--- src/rtl/fetch_unit.sv ---
// fetch_unit: instruction-fetch responder with a small fully-associative line buffer.
//
// Each decode lane presents fetch_order/fetch_pc; a resident line answers in the same
// cycle through fetch_done/fetch_instr. The lowest missing lane starts a line fill over
// a single-outstanding memory read port (mem_req/mem_addr/mem_ack, then
// mem_valid/mem_data). Entries are replaced round-robin via a victim pointer.
//
// Ports:
//   clk, rstn            clock, asynchronous active-low reset
//   init                 synchronous flush of all buffer state
//   fetch_order/pc       per-lane request and byte PC (bits [1:0] ignored)
//   fetch_done/instr     per-lane hit and instruction (combinational)
//   fetch_hint           link-register PC used by the optional prefetcher
//   mem_*                line read port, word 0 in the LSBs of mem_data
//
// Optional feature: define FETCH_PREFETCH_EN to let an idle unit preload the line
// holding fetch_hint.
module fetch_unit #(
  parameter int unsigned LINE_WORDS  = 4,
  parameter int unsigned ENTRIES     = 4,
  parameter int unsigned DECODE_PARA = 2,
  parameter int unsigned LEN_WORD    = 32,
  parameter int unsigned LEN_INST    = 32
) (
  input  logic                            clk,
  input  logic                            rstn,
  input  logic                            init,
  input  logic [DECODE_PARA-1:0]          fetch_order,
  input  logic [LEN_WORD*DECODE_PARA-1:0] fetch_pc,
  output logic [DECODE_PARA-1:0]          fetch_done,
  output logic [LEN_INST*DECODE_PARA-1:0] fetch_instr,
  input  logic [LEN_WORD-1:0]             fetch_hint,
  output logic                            mem_req,
  output logic [LEN_WORD-1:0]             mem_addr,
  input  logic                            mem_ack,
  input  logic                            mem_valid,
  input  logic [LEN_INST*LINE_WORDS-1:0]  mem_data
);

  localparam int unsigned WordBits = $clog2(LINE_WORDS);
  localparam int unsigned OffBits  = WordBits + 2;
  localparam int unsigned TagW     = LEN_WORD - OffBits;
  localparam int unsigned IdxW     = $clog2(ENTRIES);
  localparam int unsigned LineW    = LEN_INST * LINE_WORDS;

  typedef enum logic [1:0] {StIdle, StReq, StWait, StDrain} state_e;

  function automatic logic [TagW-1:0] tag_of(input logic [LEN_WORD-1:0] pc);
    return pc[LEN_WORD-1:OffBits];
  endfunction

  state_e             state_q, state_d;
  logic [ENTRIES-1:0] valid_q, valid_d;
  logic [TagW-1:0]    tag_q  [ENTRIES];
  logic [TagW-1:0]    tag_d  [ENTRIES];
  logic [LineW-1:0]   data_q [ENTRIES];
  logic [LineW-1:0]   data_d [ENTRIES];
  logic [IdxW-1:0]    victim_q, victim_d;
  logic [TagW-1:0]    miss_tag_q, miss_tag_d;
`ifdef FETCH_PREFETCH_EN
  logic [TagW-1:0]    last_pf_tag_q, last_pf_tag_d;
`endif

  // Low PC bits and (in the default build) the hint are not needed by the logic.
  logic unused_inputs;
  assign unused_inputs = ^{fetch_pc, fetch_hint};

  // Lane hit lookup; tags are never duplicated, so OR-ing matching lines is exact.
  logic [DECODE_PARA-1:0] hit;
  logic [LineW-1:0]       hit_line [DECODE_PARA];
  always_comb begin
    hit = '0;
    for (int d = 0; d < DECODE_PARA; d++) begin
      hit_line[d] = '0;
      for (int e = 0; e < ENTRIES; e++) begin
        if (valid_q[e] && tag_q[e] == tag_of(fetch_pc[d*LEN_WORD +: LEN_WORD])) begin
          hit[d]      = 1'b1;
          hit_line[d] = hit_line[d] | data_q[e];
        end
      end
    end
  end

  assign fetch_done = fetch_order & hit & {DECODE_PARA{~init}};

  always_comb begin
    fetch_instr = '0;
    for (int d = 0; d < DECODE_PARA; d++) begin
      if (fetch_done[d]) begin
        fetch_instr[d*LEN_INST +: LEN_INST] =
            hit_line[d][fetch_pc[d*LEN_WORD+2 +: WordBits]*LEN_INST +: LEN_INST];
      end
    end
  end

  // Lowest missing lane wins: scan downwards so lower lanes overwrite.
  logic            miss_found;
  logic [TagW-1:0] miss_tag;
  always_comb begin
    miss_found = 1'b0;
    miss_tag   = '0;
    for (int d = DECODE_PARA - 1; d >= 0; d--) begin
      if (fetch_order[d] && !hit[d]) begin
        miss_found = 1'b1;
        miss_tag   = tag_of(fetch_pc[d*LEN_WORD +: LEN_WORD]);
      end
    end
  end

  // Residency of the line being filled (dedupe) and of the hint line.
  logic            fill_hit, hint_hit;
  logic [IdxW-1:0] fill_idx;
  always_comb begin
    fill_hit = 1'b0;
    hint_hit = 1'b0;
    fill_idx = '0;
    for (int e = 0; e < ENTRIES; e++) begin
      if (valid_q[e] && tag_q[e] == miss_tag_q) begin
        fill_hit = 1'b1;
        fill_idx = IdxW'(e);
      end
      if (valid_q[e] && tag_q[e] == tag_of(fetch_hint)) begin
        hint_hit = 1'b1;
      end
    end
  end

  always_comb begin
    state_d    = state_q;
    valid_d    = valid_q;
    tag_d      = tag_q;
    data_d     = data_q;
    victim_d   = victim_q;
    miss_tag_d = miss_tag_q;
`ifdef FETCH_PREFETCH_EN
    last_pf_tag_d = last_pf_tag_q;
`endif
    mem_req  = 1'b0;
    mem_addr = '0;

    unique case (state_q)
      StIdle: begin
        if (!init) begin
          if (miss_found) begin
            state_d    = StReq;
            miss_tag_d = miss_tag;
`ifdef FETCH_PREFETCH_EN
          end else if (!hint_hit && tag_of(fetch_hint) != last_pf_tag_q) begin
            state_d       = StReq;
            miss_tag_d    = tag_of(fetch_hint);
            last_pf_tag_d = tag_of(fetch_hint);
`endif
          end
        end
      end
      StReq: begin
        mem_req  = 1'b1;
        mem_addr = {miss_tag_q, {OffBits{1'b0}}};
        if (init) begin
          // An ack in the flush cycle still owes us a data beat that must be swallowed.
          state_d = mem_ack ? StDrain : StIdle;
        end else if (mem_ack) begin
          state_d = StWait;
        end
      end
      StWait: begin
        if (init) begin
          state_d = mem_valid ? StIdle : StDrain;
        end else if (mem_valid) begin
          state_d = StIdle;
          if (fill_hit) begin
            data_d[fill_idx] = mem_data;
          end else begin
            valid_d[victim_q] = 1'b1;
            tag_d[victim_q]   = miss_tag_q;
            data_d[victim_q]  = mem_data;
            victim_d          = victim_q + IdxW'(1);
          end
        end
      end
      StDrain: begin
        if (mem_valid) begin
          state_d = StIdle;
        end
      end
      default: state_d = StIdle;
    endcase

    if (init) begin
      valid_d  = '0;
      victim_d = '0;
`ifdef FETCH_PREFETCH_EN
      last_pf_tag_d = '0;
`endif
    end
  end

  always_ff @(posedge clk or negedge rstn) begin
    if (!rstn) begin
      state_q    <= StIdle;
      valid_q    <= '0;
      victim_q   <= '0;
      miss_tag_q <= '0;
`ifdef FETCH_PREFETCH_EN
      last_pf_tag_q <= '0;
`endif
      for (int e = 0; e < ENTRIES; e++) begin
        tag_q[e]  <= '0;
        data_q[e] <= '0;
      end
    end else begin
      state_q    <= state_d;
      valid_q    <= valid_d;
      victim_q   <= victim_d;
      miss_tag_q <= miss_tag_d;
`ifdef FETCH_PREFETCH_EN
      last_pf_tag_q <= last_pf_tag_d;
`endif
      for (int e = 0; e < ENTRIES; e++) begin
        tag_q[e]  <= tag_d[e];
        data_q[e] <= data_d[e];
      end
    end
  end

endmodule

--- config.mk ---
export PLATFORM = ihp-sg13g2
export DESIGN_NAME = fetch_unit
export DESIGN_NICKNAME = d
export VERILOG_FILES = /design/src/rtl/fetch_unit.sv
export SDC_FILE = /design/constraint.sdc
export NUM_CORES = 2
export LEC_CHECK = 0
export ABC_AREA = 1
export BUFFER_PORTS_ARGS = -buffer_cell sg13g2_buf_2
export CORE_UTILIZATION = 30
export CTS_CLUSTER_SIZE = 5
export DETAILED_ROUTE_END_ITERATION = 16
export GPL_ROUTABILITY_DRIVEN = 1
export GPL_TIMING_DRIVEN = 0
export PLACE_DENSITY_LB_ADDON = 0.1
export SYNTH_ARGS = -nofsm -noshare
export SYNTH_HDL_FRONTEND = slang
export SYNTH_SLANG_ARGS = --single-unit
--- constraint.sdc ---
create_clock -name clk -period 2.7 [get_ports clk]
set_input_delay 0.135 -clock clk [delete_from_list [all_inputs] [get_ports clk]]
set_output_delay 0.135 -clock clk [all_outputs]
set_load 0.005 [all_outputs]
==> results.toml <==
[job]
cap_violations = 0

[floorplanning]
nWellTaps = 0
dieArea_um2 = 368000
boundaryPins = 330
core_area_um2 = 324000
die_w_um = 607
fp-row-count = 150
start_util_pct = 30.3
die_height_um = 607

[synthesis]
syn_area_um2 = 98100
synth-main-ff-cell = "dfrbpq_1"
synth.area.top_cells = "dfrbpq_1, nand2_1, nor2_1"
ys_types = 34
synth_top_area_cell = "dfrbpq_1"
yosysTopAreaCellShare_pct = 32.9
avgSynthCellArea_um2 = 12.2
yosys_warnings = 1
synth_seq_cells = 660
synth_cells = 8067
synth_seq_area_share_pct = 32.9

[placement]
hpwl_um = 428000
place_congestion = 0.655
placed_cell_area_um2 = 104000
portBuffers = 231

[routing]
vias = 65882
drt_iter0_drc = 7742
wl_per_cell_um = 55.5
postRouteAntennaNets = 0
drc = 0
drt-total-wl_um = 529000
via_per_inst = 6.91
drt_first_pass_iters = 6

[critical_path]
crit_path_end_kind = "output port"
crit_slowest_cell = "buf_1"
r2r_cells = 19
start_kind = "input pin"
cp_cell_sequence = "buf_1, buf_1, inv_1, buf_1, buf_1, buf_1, buf_1, a21oi_2, nand3_1, a21oi_2, nor2_2, buf_2"
setup.worst_path.end = "fetch_instr[9]"
slowest_delay_ns = 0.41
critical_path_class = "input pin to output port"
r2r-end = "data_q[223]"
crit_start = "fetch_pc[2]"
critPathMaxFanout = 8
path_common_cell = "buf_1"
r2r-start = "miss_tag_q[7]"
cp.required_ns = 2.57
regToRegSetupSlack_ns = 0.06
critPathArrivalTime_ns = 2.75

[cells_and_area]
area.growth.synth_to_final_pct = 30.1
final_common_cell = "nand2_1"
drive_gt1_share_pct = 25.1
fillers = 21180
final_cell_mix = "nand2_1, nor2_1, nand3_1"
num_antenna_cells = 0
nNetsFinal = 9758
final_area_um2 = 128000

[cts]
clk_latency_ns = 0.45
cts_tree = "built"
htreeDepth = 5
path_clk_slew_ns = 0.02
numCtsBuffers = 181
cts.sinks = 660
clock-root-buffer = "buf_16"
clockBufferDepth = 4

[sta]
fin_ws_ns = -0.182
rsz0062_at_grt = "true"
post-route-min-period_ns = 2.88
hold_viol = 0
setup_viol = 29
timing.hold.ws_ns = 0.160
drv_fanout = 1
max_slew_margin_pct = 70.0
fin_skew_ns = 0.0235
maxSlewViolCount = 0
timing.fmax_mhz = 347
tightest_slew_ns = 0.753
finalCritPeriodShare_pct = 107

[outcome]
status = "complete, but fails checks"
violations = "max-fanout violations, negative setup slack"

[power]
cellPowerDensity_nw_per_um2 = 336
leakage_nw = 13200
ir_worst_vdd_mv = 15.9

[global_route]
first_global_vias = 60452
antenna_found_initial = 2
grt_max_degree = 17
overflow = 0
track_usage_pct = 17.9
grt_pass1_wl_um = 670000

[min_path]
min_path_type = "input pin to register"
## worst max-delay path: cells and delay by family
kind                   cells  cell delay, ns
AND/OR/NAND/NOR            2            0.28
buffers and inverters      8            1.96
AO/OA/AOI/OAI              2            0.35
## layer usage
| layer | GRT usage, % | up-vias | wire length [um] |
|---|---|---|---|
| Metal1 | - | 28740 | - |
| Metal2 | 34.3 | 31102 | 197000 |
| Metal3 | 30.9 | 5184 | 246000 |
| Metal4 | 4.58 | 856 | 65100 |
| Metal5 | 2.00 | - | 21000 |
## worst min-delay path by stage
stage | from | to | depth (start not counted)
4_1_cts | fetch_order[0] | miss_tag_q[27] | 6
3_3_place_gp | data_q[507] | data_q[507] | 2
3_5_place_dp | data_q[233] | data_q[233] | 2
2_1_floorplan | rstn | data_q[0] | 0
5_1_grt | fetch_order[0] | miss_tag_q[27] | 6
6_report | fetch_order[0] | miss_tag_q[27] | 6
## cell type report
cell class                      instances  area [um2]  area share, %
Inverter                              524        4020           3.15
Multi-Input combinational cell       6247       53700           42.0
Buffer                                622       12400           9.72
Clock buffer                          185        8390           6.57
Sequential cell                       660       32300           25.3
Tie cell                                4        29.0         0.0227
Timing Repair Buffer                 1287       16800           13.2
## cell usage after synthesis (all sizes together) (7+ instances only)
| library cell | instances |
|---|---|
| nand2 | 2712 |
| nor2 | 1394 |
| nand3 | 925 |
| dfrbpq | 660 |
| buf | 635 |
| inv | 524 |
| nor2b | 316 |
| a21oi | 308 |
| o21ai | 160 |
| nor3 | 137 |
| xnor2 | 87 |
| a22oi | 60 |
| xor2 | 46 |
| nand4 | 32 |
| nand2b | 17 |
| nand3b | 15 |
| and2 | 13 |
| nor4 | 12 |
| a221oi | 7 |
## kinds of logic (layout without fill, tap and decap cells)
kind of cell	Yosys count	after routing	synth area share (%)
AOI/OAI and AO/OA	539	539	5.14
buffers and inverters	1159	2618	14.9
and+or+nand+nor	5575	5575	45.0
other	1	4	0.00740
DFF	660	660	32.9
xor gates and xnor gates	133	133	1.97
## sequential cells by signal, indices dropped and copies added (netlist names)
register / flops
data_q: 512
state_q: 2
tag_q: 112
victim_q: 2
miss_tag_q: 28
valid_q: 4
## what timing repair did
action / in CTS / in global routing
setup buffers: 228 / 132
resized for setup: 1038 / 508
hold buffers: 171 / 0
setup endpoints to repair: 587 / 402
pin swaps: 238 / 255
hold endpoints to repair: 539 / 0
## metrics by stage
| stage | util [%] | total power, W | std cells | setup TNS (ns) | worst slack [ns] |
|---|---|---|---|---|---|
| finish | 39.4 | 0.0429 | 9529 | -2.54 | -0.182 |
| global route | 39.4 | 0.0440 | 9529 | -6.94 | -0.206 |
| CTS | 38.2 | 0.0421 | 9408 | -1.57 | -0.137 |
| detailed placement | 32.1 | 0.0273 | 8829 | -214.31 | -1.85 |
| global placement | 30.9 | 0.0272 | 8301 | -4273.48 | -7.80 |
| floorplan | - | 0.0226 | 8070 | 0 | 1.22 |
## power by group
| group | switching (W) | total, W | internal [W] |
|---|---|---|---|
| sequential | 0.00145 | 0.0174 | 0.0159 |
| combinational | 0.00696 | 0.0112 | 0.00422 |
| clock | 0.00438 | 0.0143 | 0.00995 |
| total | 0.0128 | 0.0429 | 0.0301 |
Note: power is estimated with default switching activity, not from simulation.
